File: src/rtl/debug_program_loader_pkg.sv
// Shared constants, state encoding and helpers for the debug program loader.
package debug_program_loader_pkg;

   // Instruction width; the byte packer is built for exactly four bytes.
   localparam int unsigned NbData    = 32;
   // Default instruction-memory address width.
   localparam int unsigned AddrWidth = 10;
   // Opcode field [31:26] of the last instruction in a program.
   localparam logic [5:0]  HaltOp    = 6'b111111;

   typedef enum logic [2:0] {
      StIdle,
      StRecv,
      StSetup,
      StWrite,
      StHold,
      StFinish,
      StDone,
      StError
   } state_e;

   // True when the word carries the halt opcode.
   function automatic logic is_halt(input logic [31:0] word, input logic [5:0] op);
      return word[31:26] == op;
   endfunction

endpackage

File: src/rtl/debug_program_loader_byte_word_packer.sv
// Packs a byte stream MSB-first into 32-bit words. The completed word and its
// valid flag are combinational so the caller can register them on the 4th byte.
module debug_program_loader_byte_word_packer (
   input  logic        clock,
   input  logic        i_reset,
   input  logic        i_clear,
   input  logic        i_valid,
   input  logic [7:0]  i_byte,
   output logic [31:0] o_word,
   output logic        o_word_valid
);

   // Only the first three bytes need storage; the 4th is taken straight from i_byte.
   logic [23:0] shift_q, shift_d;
   logic [1:0]  count_q, count_d;

   // Next-state for the shift register and byte counter; clear beats a byte.
   always_comb begin
      shift_d = shift_q;
      count_d = count_q;
      if (i_clear) begin
         shift_d = '0;
         count_d = '0;
      end else if (i_valid) begin
         shift_d = {shift_q[15:0], i_byte};
         count_d = count_q + 2'd1;  // wraps to 0 after the 4th byte
      end
   end

   // Packer state registers.
   always_ff @(posedge clock) begin
      if (i_reset) begin
         shift_q <= '0;
         count_q <= '0;
      end else begin
         shift_q <= shift_d;
         count_q <= count_d;
      end
   end

   // Word completes on the 4th accepted byte.
   always_comb begin
      o_word       = {shift_q, i_byte};
      o_word_valid = i_valid && !i_clear && (count_q == 2'd3);
   end

endmodule

File: src/rtl/debug_program_loader.sv
// Debug-unit program loader: packs UART bytes into instructions, writes them
// into instruction memory one at a time, then releases the pipeline after the
// halt instruction has been written.
module debug_program_loader
   import debug_program_loader_pkg::*;
#(
   parameter int unsigned NB_DATA = NbData,
   parameter int unsigned NB_ADDR = AddrWidth,
   parameter logic [5:0]  HALT_OP = HaltOp
) (
   input  logic               clock,
   input  logic               i_reset,
   input  logic               i_start,
   input  logic [7:0]         i_rx_data,
   input  logic               i_rx_valid,
   output logic               o_debug_unit,
   output logic [NB_DATA-1:0] o_inst_load,
   output logic [NB_ADDR-1:0] o_addr_inst_load,
   output logic               o_en_write,
   output logic               o_enable_pipe,
   output logic               o_en_read,
   output logic               o_done,
   output logic               o_overrun,
   output logic               o_overflow
);

   localparam logic [NB_ADDR-1:0] AddrOne = {{(NB_ADDR-1){1'b0}}, 1'b1};

   state_e state_q, state_d;

   logic               debug_unit_q, debug_unit_d;
   logic [NB_DATA-1:0] inst_load_q, inst_load_d;
   logic [NB_ADDR-1:0] addr_q, addr_d;
   logic               en_write_q, en_write_d;
   logic               run_q, run_d;
   logic               overrun_q, overrun_d;
   logic               overflow_q, overflow_d;

   logic        pack_valid;
   logic [31:0] pack_word;
   logic        pack_word_valid;
   logic        word_is_halt;
   logic        addr_at_max;
   logic        late_byte;

   // Bytes are only accepted while receiving; a restart discards a partial word.
   assign pack_valid = i_rx_valid && (state_q == StRecv);

   debug_program_loader_byte_word_packer u_packer (
      .clock        (clock),
      .i_reset      (i_reset),
      .i_clear      (i_start),
      .i_valid      (pack_valid),
      .i_byte       (i_rx_data),
      .o_word       (pack_word),
      .o_word_valid (pack_word_valid)
   );

   assign word_is_halt = is_halt(inst_load_q, HALT_OP);
   assign addr_at_max  = &addr_q;
   // A byte arriving while a word is still being written out is lost.
   assign late_byte    = i_rx_valid &&
                         (state_q inside {StSetup, StWrite, StHold, StFinish});

   // FSM state register.
   always_ff @(posedge clock) begin
      if (i_reset) begin
         state_q <= StIdle;
      end else begin
         state_q <= state_d;
      end
   end

   // FSM next-state; i_start restarts the load from any state.
   always_comb begin
      state_d = state_q;
      if (i_start) begin
         state_d = StRecv;
      end else begin
         unique case (state_q)
            StIdle:   state_d = StIdle;
            StRecv:   if (pack_word_valid) state_d = StSetup;
            StSetup:  state_d = StWrite;
            StWrite:  state_d = StHold;
            StHold: begin
               if (word_is_halt) begin
                  state_d = StFinish;
               end else if (addr_at_max) begin
                  state_d = StError;
               end else begin
                  state_d = StRecv;
               end
            end
            StFinish: state_d = StDone;
            StDone:   state_d = StDone;
            StError:  state_d = StError;
         endcase
      end
   end

   // Output/datapath next values; outputs follow the state being entered.
   always_comb begin
      debug_unit_d = state_d inside {StRecv, StSetup, StWrite, StHold};
      en_write_d   = (state_d == StWrite);
      run_d        = (state_d == StDone);

      inst_load_d = inst_load_q;
      if (i_start) begin
         inst_load_d = '0;
      end else if ((state_q == StRecv) && pack_word_valid) begin
         inst_load_d = pack_word;
      end else if (state_q == StHold) begin
         inst_load_d = '0;
      end

      // Address advances when leaving HOLD for the next word or for FINISH.
      addr_d = addr_q;
      if (i_start) begin
         addr_d = '0;
      end else if ((state_q == StHold) && (state_d inside {StRecv, StFinish})) begin
         addr_d = addr_q + AddrOne;
      end

      overrun_d = overrun_q;
      if (i_start) begin
         overrun_d = 1'b0;
      end else if (late_byte) begin
         overrun_d = 1'b1;
      end

      overflow_d = overflow_q;
      if (i_start) begin
         overflow_d = 1'b0;
      end else if ((state_q == StHold) && (state_d == StError)) begin
         overflow_d = 1'b1;
      end
   end

   // Output and datapath registers.
   always_ff @(posedge clock) begin
      if (i_reset) begin
         debug_unit_q <= 1'b0;
         inst_load_q  <= '0;
         addr_q       <= '0;
         en_write_q   <= 1'b0;
         run_q        <= 1'b0;
         overrun_q    <= 1'b0;
         overflow_q   <= 1'b0;
      end else begin
         debug_unit_q <= debug_unit_d;
         inst_load_q  <= inst_load_d;
         addr_q       <= addr_d;
         en_write_q   <= en_write_d;
         run_q        <= run_d;
         overrun_q    <= overrun_d;
         overflow_q   <= overflow_d;
      end
   end

   assign o_debug_unit     = debug_unit_q;
   assign o_inst_load      = inst_load_q;
   assign o_addr_inst_load = addr_q;
   assign o_en_write       = en_write_q;
   assign o_enable_pipe    = run_q;
   assign o_en_read        = run_q;
   assign o_done           = run_q;
   assign o_overrun        = overrun_q;
   assign o_overflow       = overflow_q;

endmodule

File: config.mk
export PLATFORM = asap7
export DESIGN_NAME = debug_program_loader
export DESIGN_NICKNAME = d
export VERILOG_FILES = /design/src/rtl/debug_program_loader_pkg.sv /design/src/rtl/debug_program_loader_byte_word_packer.sv /design/src/rtl/debug_program_loader.sv
export SDC_FILE = /design/constraint.sdc
export NUM_CORES = 1
export LEC_CHECK = 0
export ABC_CLOCK_PERIOD_IN_PS = 397
export CORE_UTILIZATION = 55
export CORNER = TC
export DETAILED_ROUTE_END_ITERATION = 7
export DONT_BUFFER_PORTS = 1
export PLACE_DENSITY = 0.76
export REMOVE_ABC_BUFFERS = 1
export SETUP_SLACK_MARGIN = 5.0
export SLEW_MARGIN = 25
export SYNTH_ARGS = -nofsm -noshare
export SYNTH_HDL_FRONTEND = slang
export SYNTH_HIERARCHICAL = 1
export SYNTH_MINIMUM_KEEP_SIZE = 0
export SYNTH_SLANG_ARGS = --single-unit
File: constraint.sdc
# times in ps, capacitances in fF
create_clock -name clock -period 397 [get_ports clock]
set_clock_uncertainty 20 [all_clocks]
set_input_delay 19.85 -clock clock [delete_from_list [all_inputs] [get_ports clock]]
set_output_delay 19.85 -clock clock [all_outputs]
set_load 5 [all_outputs]
======== Word-level counts from Yosys, hierarchy flattened ========
Cells that the tools add are included.
storage, ports and cells
  flip-flop bits (word level) ............. 76
  output and inout bits ................... 49
  logic and storage cells ................. 51
operators by class
  add/sub/neg operators ................... 2
  eq/ne operators ......................... 16
  mux-type cells .......................... 7
  reduce and logical (&&, ||, !) cells .... 16
operator list
  cell                                                                    number
  32-bit two-way mux                                                      2
  3-bit equality test (second input constant)                             8
  3-bit one-hot mux with 7 select lines                                   1
  3-bit by 2-bit equality test with 1-bit output (second input constant)  4
  3-bit two-way mux                                                       4
  10-bit by 1-bit adder with 10-bit output (second input constant)        1
  10-bit AND reduction                                                    1
  4-bit nonzero test                                                      2
  1-bit logical AND                                                       7
  3-bit by 1-bit equality test with 1-bit output (second input constant)  2
  6-bit equality test (second input constant)                             1
  2-bit nonzero test                                                      2
  2-bit OR reduction                                                      2
  3-bit zero test                                                         1
  2-bit by 1-bit adder with 2-bit output (second input constant)          1
  2-bit equality test (second input constant)                             1
  1-bit zero test                                                         1

======== Depth between registers and ports, before layout ========
Gate-level depths: netlist (run 1).
  depth in word-level cells ............... 10
  depth in mapped cells ................... 13

======== Hierarchy ========
Netlist (run 1), hierarchy kept.
by module, submodules not included
  module                                 times used  cells each  area each (sq um)  sequential area each (sq um)
  debug_program_loader                   1           283         34.555             14.580
  debug_program_loader_byte_word_packer  1           124         16.009             7.582

======== Worst setup path after synthesis (run 1) ========
OpenSTA, ideal clock, no wires.
  path type ............................... reg2reg
  from .................................... register state_q[0]
  to ...................................... register inst_load_q[10] (netlist: o_inst_load[10])
  setup time .............................. 21.5 ps
  arrival ................................. 353.4 ps
  required time ........................... 355.5 ps
  path slack .............................. 2.1 ps
  cell stages (with the launch flop) ...... 13
  buffers on the path ..................... 4
  period minus slack after synthesis ...... 394.9 ps
  cells stage by stage .................... DFFHQNx1 INVx1 AND4x1 BUFx6f INVx4 BUFx6f OR4x1 INVx2 AND4x1 BUFx2 BUFx2 NAND2x1 AOI21x1
on the way
  cells in the longest elaborated chain, start to end .. 6
RTL lines
  item                                                             RTL line                                     source
  start, declared                                                  debug_program_loader.sv:29                   state_e state_q, state_d;
  start signal, assigned                                           debug_program_loader.sv:68                   state_q <= StIdle;
  start signal, assigned                                           debug_program_loader.sv:70                   state_q <= state_d;
  3-bit by 1-bit equality test with 1-bit output (*)               debug_program_loader.sv:47                   assign pack_valid = i_rx_valid && (state_q == StRecv);
  1-bit logical AND (*)                                            debug_program_loader.sv:47
  via pack_valid                                                   debug_program_loader.sv:39                   logic pack_valid;
  1-bit logical AND (*) (2 in series)                              debug_program_loader_byte_word_packer.sv:44  o_word_valid = i_valid && !i_clear && (count_q == 2'd3);
  via pack_word_valid                                              debug_program_loader.sv:41                   logic pack_word_valid;
  1-bit logical AND (*)                                            debug_program_loader.sv:110                  end else if ((state_q == StRecv) && pack_word_valid) begin
  32-bit two-way mux / 2-bit nonzero test (equally long branches)  --
  end signal, assigned                                             debug_program_loader.sv:151                  inst_load_q <= inst_load_d;
  end, declared                                                    debug_program_loader.sv:32                   logic [NB_DATA-1:0] inst_load_q, inst_load_d;
The timed path passes the listed nets; every way through them passes the cells marked *.
A chain may end at the register's enable or synchronous reset.

======== Worst setup path in the final report (run 1) ========
  from .................................... register state_q[0]
  to ...................................... register inst_load_q[3] (netlist: o_inst_load[3])
The elaborated chain is that of the path after synthesis.

==> impl_metrics.csv, run 1 <==
group,metric,value,unit
floorplan,io_pins,61,
cells_and_area,final_common_cell,"INVx1",
critical_path,reg2reg_depth,11,
drt,first_iter_violations,58,
critical_path,end_kind,"flip-flop",
run,drv_cap,0,
grt,grt_pass1_wl,1390,um
drt,drtAntennaViolNets,0,
sta,setup_viol,0,
power,pwr_density_cell,7190,nW/um^2
critical_path,critical_path_required,432,ps
critical_path,r2r-end,"o_inst_load[3]$_SDFFE_PP0P_",
logic_synthesis,synth_cell_types,34,
floorplan,start_util,56.0,%
logic_synthesis,ys.flop_type,"DFFHQNx1",
sta,grt_setup_unrepaired,"false",
logic_synthesis,ys_warn_count,33,
logic_synthesis,synth_seq_cells,76,
cells_and_area,n_fill_cell,472,
sta,finalCriticalPeriod,379,ps
cells_and_area,final_cell_mix,"79 x INVx1, 76 x DFFHQNx1, 75 x BUFx2",
drt,firstDrtPassIters,4,
status,status,"finished, final reports clean",
floorplan,num_rows,35,
placement,io_buffers,0,
drt,drcViolationCount,0,
critical_path,worstPathArrival,414,ps
cts,insertion_delay,65,ps
grt,overflow,0,
cts,clk_path_buf_depth,2,
cts,tritoncts,"done",
cts,cts_root_buf,"BUFx2",
cts,numClockSinks,76,
critical_path,max_stage_delay,59,ps
worst_hold_path,hold_start,"i_start",
worst_hold_path,hold_path_class,"in2reg",
worst_hold_path,hold_path_depth,6,
drt,wl_per_cell,1.61,um
cts,post-cts-setup-buffers,0,
sta,fmax,2640,MHz
cells_and_area,drive_above_1_share,30.3,%
sta,slew_headroom,33.5,%
critical_path,crit_top_cell,"BUFx2",
critical_path,critPathSlowestCell,"DFFHQNx1",
cts,clk_pin_slew,38,ps
floorplan,core_area,90.3,um^2
critical_path,worst-path-buf-inv,6,
sta,worst_pin_slew,213,ps
placement,pre_cts_slack,60.1,ps
cells_and_area,area_growth,12.3,%
worst_hold_path,holdPathEnd,"state_q[1]$_SDFF_PP0_",
sta,drv_slew,0,
placement,placed_cells,449,
drt,via_per_inst,6.39,
floorplan,die_h,11.6,um
sta,setup_slack,18.1,ps
drt,totalWireLength,851,um
power,vdd_ir_drop_max,3.06,mV
logic_synthesis,yosysSeqAreaShare,43.8,%
placement,gp_congestion,0.510,
sta,hold_ws,2.06,ps
cells_and_area,diodes,0,
logic_synthesis,syn_inst,407,
critical_path,reg2reg_slack,18,ps
placement,hpwl,528,um
cells_and_area,finish.utilization,62.9,%
cts,cts_made_buffers,9,
grt,grt_max_degree,65,
power,total_power,408,uW
critical_path,cp_max_fo,64,
sta,period_share,95.4,%
grt,grt_use_total,7.85,%
logic_synthesis,synth_area,50.6,um^2
cts,cts-htree-levels,3,
critical_path,critPathLaunchType,"flip-flop",
critical_path,crit_chain,"INVx1 > AND4x2 > INVx4 > OR4x1 > INVx2 > AND4x1 > BUFx12 > NAND2x1 > BUFx2 > AOI21x1 > BUFx2",
logic_synthesis,synthArstFlopShare,0,%
drt,vias,3379,
power,p_leak,0.0511,uW
cells_and_area,final_net_count,468,
floorplan,die_area,134,um^2
sta,hold_viol_final,0,
critical_path,cp_top_family,"simple AND/OR/NAND/NOR gates",
critical_path,critical_path_class,"reg2reg",
critical_path,r2r_start,"state_q[0]$_SDFF_PP0_",
logic_synthesis,syn-mean-instance-area,0.124,um^2
cells_and_area,instances_no_fill,529,
grt,grt_pass1_vias,3167,
floorplan,die_w,11.6,um
## cells by family (layout without fill, tap and decap cells)
| group | Yosys count | in the layout | share of synthesized area (%) |
|---|---|---|---|
| flip-flops | 76 | 76 | 43.8 |
| buffers and inverters | 116 | 168 | 13.0 |
| adder cells (fa/ha/maj) | 1 | 1 | 0.260 |
| AND/OR/NAND/NOR | 132 | 132 | 23.4 |
| XOR/XNOR | 6 | 6 | 1.93 |
| AO/OA/AOI/OAI | 76 | 76 | 17.6 |
## stage by stage
step,area [um^2],setup TNS (ps)
final,56.8,0
after global routing,56.8,0
after CTS,56.5,0
after detailed placement,50.3,0
after global placement,50.3,0
after floorplan,47.6,-8982
## worst max path at each step
stage / from / slack, ps / to / depth (start not counted)
floorplan: state_q[0]$_SDFF_PP0_ / -267 / o_inst_load[0]$_SDFFE_PP0P_ / 8
global placement: state_q[0]$_SDFF_PP0_ / 64 / o_inst_load[10]$_SDFFE_PP0P_ / 9
detailed placement: state_q[0]$_SDFF_PP0_ / 60 / o_en_write$_SDFF_PP0_ / 10
CTS: state_q[0]$_SDFF_PP0_ / 15 / o_inst_load[4]$_SDFFE_PP0P_ / 11
global route: state_q[0]$_SDFF_PP0_ / 6 / o_inst_load[5]$_SDFFE_PP0P_ / 11
finish: state_q[0]$_SDFF_PP0_ / 18 / o_inst_load[3]$_SDFFE_PP0P_ / 11
## worst min-delay path: stages
cell and delay (ps):
OR4x1 15, INVx2 8, INVx1 7, OA211x2 24, AO21x1 18, AOI21x1 14
## registers in the layout, indices dropped and copies added, names as in the netlist
name / flops
o_addr_inst_load: 10
o_debug_unit: 1
o_done: 1
o_en_write: 1
o_inst_load: 32
o_overflow: 1
o_overrun: 1
state_q: 3
u_packer/count_q: 2
u_packer/shift_q: 24
## area by class of cell
type / instances / area [um^2] / area share (%)
Multi-Input combinational cell: 215 / 21.8 / 38.4
Tap cell: 70 / 2.04 / 3.59
Inverter: 81 / 3.60 / 6.34
Clock buffer: 12 / 1.41 / 2.49
Sequential cell: 76 / 22.2 / 39.0
Clock inverter: 2 / 0.175 / 0.308
Timing Repair Buffer: 73 / 5.57 / 9.81
## report_power, final
part	switching [uW]	internal, uW
combinational	18.1	14.8
clock	79.5	65.4
sequential	2.08	229
total	99.6	309
## repair_timing
item	4_1_cts	5_1_grt
endpoints found under the setup margin	0	7
gates resized for setup	0	4
hold endpoints to repair	34	3
hold buffers	63	3
## Yosys cell counts, types with 2 or more instances
| cell type | count | share of area (%) |
|---|---|---|
| OR4x1 | 2 | 0.40 |
| NAND2x1 | 60 | 10 |
| INVx1 | 79 | 6.8 |
| XOR2x2 | 2 | 0.63 |
| AND2x2 | 6 | 1.0 |
| XNOR2x2 | 3 | 0.95 |
| BUFx6f | 3 | 0.87 |
| AOI21x1 | 34 | 7.8 |
| AND4x1 | 2 | 0.40 |
| BUFx2 | 29 | 4.2 |
| BUFx3 | 2 | 0.35 |
| AO21x1 | 4 | 0.69 |
| OA211x2 | 27 | 6.2 |
| AND3x1 | 6 | 1.0 |
| OR3x1 | 42 | 7.3 |
| NOR2x1 | 5 | 0.87 |
| DFFHQNx1 | 76 | 44 |
| OAI21x1 | 6 | 1.4 |
| OA21x2 | 2 | 0.40 |
| OR2x2 | 3 | 0.52 |
## routing by layer
layer  GRT usage [%]  up-vias  wire length [um]
M1                 -     1376                 -
M2              17.0     1790               336
M3              15.5      162               413
M4              2.47       51                62
M5              3.54        0                38
M6                 0        0                 0
M7                 0        -                 0
(Power assumes the default switching activity.)
==> inputs of run 2 (changes only) <==
- CTS_CLUSTER_SIZE: not set -> 30
- REMOVE_ABC_BUFFERS: 1 -> not set
==> run 2 against run 1 <==
The flow now finishes with violations (negative hold slack). Clock power grew 6%. Setup slack lost 3.6 ps. Non-clock buffer count shrank 1. Via count shrank 1.2%. Sequential share of layout area is essentially flat. Register-to-register slack lost 4 ps. Critical path type unchanged. Largest cell class unchanged. Highest routed layer unchanged.
==> impl_metrics.csv, run 2 (synthesis results as in run 1) <==
group,metric,value,unit
drt,via_per_inst,6.30,
placement,hpwl,550,um
sta,hold_viol_final,1,
cells_and_area,diodes,0,
floorplan,die_w,11.6,um
logic_synthesis,syn_nets,419,
critical_path,reg2reg_depth,11,
critical_path,worstPathArrival,417,ps
critical_path,cp-startpoint,"state_q[0]$_SDFF_PP0_",
critical_path,critPathLaunchType,"flip-flop",
drt,first_iter_violations,61,
grt,grt_max_degree,39,
grt,grt_pass1_vias,3184,
cts,numClockSinks,76,
sta,setup_viol,0,
sta,finalSetupTns,0,ps
critical_path,r2r_start,"state_q[0]$_SDFF_PP0_",
placement,gp_congestion,0.530,
run,drv_cap,0,
cts,cts-htree-levels,3,
cts,clk_pin_slew,40,ps
cells_and_area,drive_above_1_share,30.2,%
cells_and_area,final_common_cell,"INVx1",
critical_path,critical_path_class,"reg2reg",
floorplan,die_h,11.6,um
sta,hold_ws,-0.124,ps
sta,period_share,96.3,%
floorplan,core_area,90.3,um^2
drt,firstDrtPassIters,3,
floorplan,io_pins,61,
sta,drv_slew,0,
sta,slew_headroom,28.1,%
floorplan,num_rows,35,
critical_path,r2r-end,"o_inst_load[7]$_SDFFE_PP0P_",
sta,worst_pin_slew,230,ps
grt,overflow,0,
cells_and_area,final_cell_mix,"79 x INVx1, 76 x DFFHQNx1, 75 x BUFx2",
critical_path,reg2reg_slack,15,ps
drt,totalWireLength,851,um
cells_and_area,area_growth,12.4,%
drt,vias,3337,
critical_path,cp_max_fo,26,
placement,io_buffers,0,
cts,insertion_delay,66,ps
drt,drcViolationCount,0,
worst_hold_path,hold_path_class,"in2reg",
power,vdd_ir_drop_max,2.96,mV
cells_and_area,largest_reg_flops,32,
cts,cts_root_buf,"BUFx2",
sta,finalCriticalPeriod,382,ps
power,p_leak,0.0510,uW
status,violations,"negative hold slack",
cts,clk_path_buf_depth,2,
cts,cts_made_buffers,9,
grt,grt_pass1_wl,1420,um
status,status,"complete, but fails checks",
critical_path,critical_path_required,431,ps
sta,grt_setup_unrepaired,"false",
critical_path,critPathCapture,"o_inst_load[7]$_SDFFE_PP0P_",
grt,grt_use_total,7.97,%
drt,wl_per_cell,1.61,um
cts,tritoncts,"done",
floorplan,die_area,134,um^2
critical_path,end_kind,"flip-flop",
drt,drtAntennaViolNets,0,
floorplan,start_util,56.0,%
sta,fmax,2610,MHz
cells_and_area,final_net_count,467,
power,pwr_density_cell,7320,nW/um^2
cts,post-cts-setup-buffers,0,
==> run 2: what timing repair did <==
| action | CTS | global route |
|---|---|---|
| setup endpoints to repair | 0 | 4 |
| gates resized for setup | 0 | 2 |
| hold buffers | 64 | 1 |
| endpoints found under the hold margin | 34 | 1 |
==> run 2: where the power goes <==
group	internal, uW	switching, uW	leakage [uW]
Sequential	228	2.10	0.0167
Clock	69.5	83.5	0.00220
Combinational	14.6	17.9	0.0322
Total	313	104	0.0510
==> run 2: stage by stage <==
step | cells | setup slack (ps) | total power (uW) | area, um^2 | utilization [%]
finish | 530 | 14.5 | 416 | 56.8 | 62.9
global route | 530 | 7.04 | 425 | 56.8 | 62.9
CTS | 529 | 15.8 | 416 | 56.7 | 62.8
detailed placement | 449 | 59.0 | 265 | 50.3 | 55.7
global placement | 449 | 65.1 | 265 | 50.3 | 55.7
floorplan | 407 | 2.06 | 267 | 50.6 | -
==> run 2: worst min path at each step <==
stage                            start                            to  slack (ps)  cells past startpoint
after detailed placement       i_start       o_overflow$_SDFFE_PP0P_          -3                      1
after global routing      i_rx_data[1]   o_inst_load[1]$_SDFFE_PP0P_         0.6                      6
final                          i_reset  o_inst_load[10]$_SDFFE_PP0P_        -0.1                      2
after global placement         i_start       o_overflow$_SDFFE_PP0P_          -4                      1
after CTS                 i_rx_data[6]   o_inst_load[6]$_SDFFE_PP0P_         0.2                      6
after floorplan                i_start       o_overflow$_SDFFE_PP0P_          -4                      1
==> run 2: layout make-up <==
type / instances / area, um^2
fillers: 444 / 33.5
flip-flops and latches: 76 / 22.2
multi-input cells: 215 / 21.8
repair buffers: 72 / 5.44
inverters: 81 / 3.60
well taps: 70 / 2.04
clock buffers: 13 / 1.49
clock inverters: 3 / 0.292
==> run 2: per-layer routing <==
layer,vias up,share of wire (%),wire length [um],GRT usage (%)
M6,0,0,0,0
M4,46,7.4,63,2.38
M3,159,52,442,17.1
M2,1757,37,319,16.8
M1,1375,-,-,-
M5,0,3.1,26,2.40
M7,-,0,0,0
==> run 2: worst max-delay path: stages (launching register included) <==
cell	delay (ps)
DFFHQNx1	60
INVx1	21
AND4x1	45
INVx4	10
OR4x1	36
INVx2	12
AND4x1	39
BUFx5	42
NAND2x1	17
BUFx2	23
AOI21x1	11
BUFx2	26
==> inputs of run 3 (changes only) <==
- ABC_AREA: not set -> 1
- CAP_MARGIN: not set -> 20
==> run 3 against run 2 <==
The run now ends clean. Wire length up 12%. Power up 15%. Largest power group unchanged. Largest cell class is now multi-input combinational cells. Critical path type unchanged. Sequential power about the same.
==> impl_metrics.csv, run 3 <==
group,metric,value,unit
status,status,"finished, final reports clean",
critical_path,critical_path_class,"reg2reg",
worst_hold_path,holdPathEnd,"o_done$_SDFF_PP0_",
floorplan,num_rows,37,
critical_path,critPathLaunchType,"flip-flop",
placement,hpwl,614,um
floorplan,core_area,102,um^2
placement,io_buffers,0,
power,vdd_ir_drop_max,3.41,mV
sta,finalCriticalPeriod,378,ps
floorplan,io_pins,61,
cts,cts-htree-levels,3,
critical_path,reg2reg_slack,19,ps
logic_synthesis,synth_comb_area_leader,"simple AND/OR/NAND/NOR gates",
critical_path,crit_chain,"NAND2x2 > NOR2x1 > AND2x2 > NAND2x2 > NOR3x1 > INVx1 > NOR3x1 > BUFx4f > AO21x1 > BUFx2 > AND2x4 > BUFx2",
critical_path,max_stage_delay,73,ps
drt,wl_m2,370,um
drt,wl_per_cell,1.55,um
drt,first_iter_violations,76,
placement,gp_congestion,0.521,
cts,clk_pin_slew,41,ps
sta,period_share,95.3,%
floorplan,start_util,56.8,%
grt,grt_pass1_vias,3656,
floorplan,die_h,12.3,um
logic_synthesis,synth_area,58.2,um^2
cts,cts_made_buffers,9,
logic_synthesis,syn-mean-instance-area,0.125,um^2
cells_and_area,drive_above_1_share,37.3,%
logic_synthesis,syn_inst,465,
cts,cts_root_buf,"BUFx2",
sta,fmax,2640,MHz
critical_path,worstPathArrival,426,ps
logic_synthesis,synth_xor_area_share,2.48,%
logic_synthesis,yosysMostFrequentCell,"INVx1",
drt,wl_m3,464,um
logic_synthesis,yosys-top-cells-count,"80 x INVx1, 76 x DFFHQNx1, 57 x NAND2x1",
drt,totalWireLength,952,um
cells_and_area,diodes,0,
drt,drcViolationCount,0,
critical_path,critPathSlowestCell,"DFFHQNx2",
cells_and_area,final_cell_mix,"86 x BUFx2, 80 x INVx1, 75 x DFFHQNx1",
critical_path,reg2reg_depth,12,
logic_synthesis,yosysSeqAreaShare,38.1,%
logic_synthesis,synth_seq_cells,76,
cts,tritoncts,"done",
power,p_sw_share,23.7,%
drt,vias,3617,
floorplan,die_area,151,um^2
cells_and_area,largest_reg_flops,32,
sta,slew_headroom,53.4,%
sta,finalSetupTns,0,ps
logic_synthesis,ys_warn_count,33,
grt,grt_pass1_wl,1600,um
logic_synthesis,syn_nets,477,
cts,numClockSinks,76,
worst_hold_path,hold_path_class,"in2reg",
sta,grt_setup_unrepaired,"false",
run,drv_cap,0,
grt,overflow,0,
logic_synthesis,ys.flop_type,"DFFHQNx1",
logic_synthesis,synthTopCellsByArea,"DFFHQNx1 38%, NAND2x1 8.6%, NOR2x1 8.3%",
drt,firstDrtPassIters,4,
floorplan,die_w,12.3,um
power,power_frac_seq,48.0,%
logic_synthesis,synth_compound_area_share,12.4,%
sta,setup_viol,0,
grt,grt_use_total,8.14,%
drt,m4WireLength,77,um
drt,drtAntennaViolNets,0,
power,pwr_density_cell,7210,nW/um^2
drt,via_per_inst,5.88,
critical_path,end_kind,"flip-flop",
cells_and_area,final_common_cell,"BUFx2",
cells_and_area,final_net_count,548,
cts,insertion_delay,68,ps
logic_synthesis,synthAdderAreaFrac,0.225,%
cells_and_area,n_fill_cell,553,
cells_and_area,area_growth,14.4,%
power,p_comb_share,8.1,%
critical_path,r2r_start,"state_q[1]$_SDFF_PP0_",
sta,setup_slack,18.6,ps
logic_synthesis,synth_cell_types,28,
sta,worst_pin_slew,149,ps
worst_hold_path,hold_path_depth,5,
worst_hold_path,hold_start,"i_start",
power,p_leak,0.0680,uW
critical_path,critical_path_required,445,ps
logic_synthesis,synth_top_cell_area_share,38.1,%
sta,drv_slew,0,
critical_path,cp_max_fo,32,
critical_path,r2r-end,"o_inst_load[4]$_SDFFE_PP0P_",
logic_synthesis,yosysTopAreaCell,"DFFHQNx1",
power,p_sw,114,uW
power,pwr-share-clk,43.9,%
power,p_int,367,uW
logic_synthesis,synthSimpleGateAreaFrac,33.6,%
critical_path,cp-startpoint,"state_q[1]$_SDFF_PP0_",
cts,clk_path_buf_depth,2,
logic_synthesis,synthArstFlopShare,0,%
grt,grt_max_degree,34,
sta,hold_viol_final,0,
placement,pre_cts_slack,16.4,ps
## run 3: worst max path at each step
| stage | to | cells past startpoint |
|---|---|---|
| 4_1_cts | o_addr_inst_load[3]$_SDFFE_PP0P_ | 12 |
| 3_3_place_gp | o_addr_inst_load[1]$_SDFFE_PP0P_ | 12 |
| 3_5_place_dp | o_addr_inst_load[9]$_SDFFE_PP0P_ | 12 |
| 2_1_floorplan | o_addr_inst_load[0]$_SDFFE_PP0P_ | 14 |
| 5_1_grt | o_inst_load[4]$_SDFFE_PP0P_ | 12 |
| 6_report | o_inst_load[4]$_SDFFE_PP0P_ | 12 |
## run 3: repair_timing
| action | in CTS | in global routing |
|---|---|---|
| gates resized for setup | 0 | 2 |
| endpoints found under the setup margin | 0 | 18 |
| endpoints found under the hold margin | 75 | 0 |
| hold buffers | 77 | 0 |
| setup buffers | 0 | 4 |
## run 3: through the flow
| stage | total power [uW] | instances | hold WS (ps) | instance area [um^2] | utilization, % |
|---|---|---|---|---|---|
| global route | 492 | 615 | 1.98 | 66.6 | 65.0 |
| detailed placement | 270 | 518 | 1.70 | 57.8 | 56.4 |
| finish | 480 | 615 | 4.66 | 66.6 | 65.0 |
| CTS | 482 | 611 | 2.32 | 66.2 | 64.6 |
| global placement | 270 | 518 | 1.34 | 57.8 | 56.4 |
| floorplan | 273 | 465 | -1.05 | 58.3 | - |
## run 3: critical path: cells and delay by family (launching register included)
kind | cells | cell delay, ps
simple gates | 7 | 148
compound gates | 1 | 31
buf+inv | 4 | 101
flops | 1 | 73
## run 3: layer usage
metal | share of wire (%) | track usage (%) | vias up
M2 | 39 | 17.7 | 1901
M5 | 4.1 | 3.08 | 0
M4 | 8.1 | 3.03 | 46
M1 | - | - | 1520
M7 | 0 | 0 | -
M6 | 0 | 0 | 0
M3 | 49 | 16.1 | 150
## run 3: area by class of cell
type	instances	area, um^2	share of cell area (%)
sequential	76	22.2	33.3
multi-input combinational	272	28.5	42.7
clock buffer	14	2.38	3.57
inverter	85	3.89	5.84
tap	74	2.16	3.24
clock inverter	2	0.437	0.656
timing repair buffer	92	7.13	10.7
## run 3: cell families after synthesis
group | after synthesis
XOR/XNOR | 9
adder cells (fa/ha/maj) | 1
AND/OR/NAND/NOR | 191
flip-flops | 76
buffers and inverters | 117
AO/OA/AOI/OAI | 71
## run 3: power groups by stage
stage,combinational (uW),sequential [uW],clock [uW]
3_3_place_gp,29.0,241,0
4_1_cts,38.8,231,213
6_report,39.0,231,211
3_5_place_dp,29.1,241,0
2_1_floorplan,31.8,241,0
5_1_grt,41.2,231,220
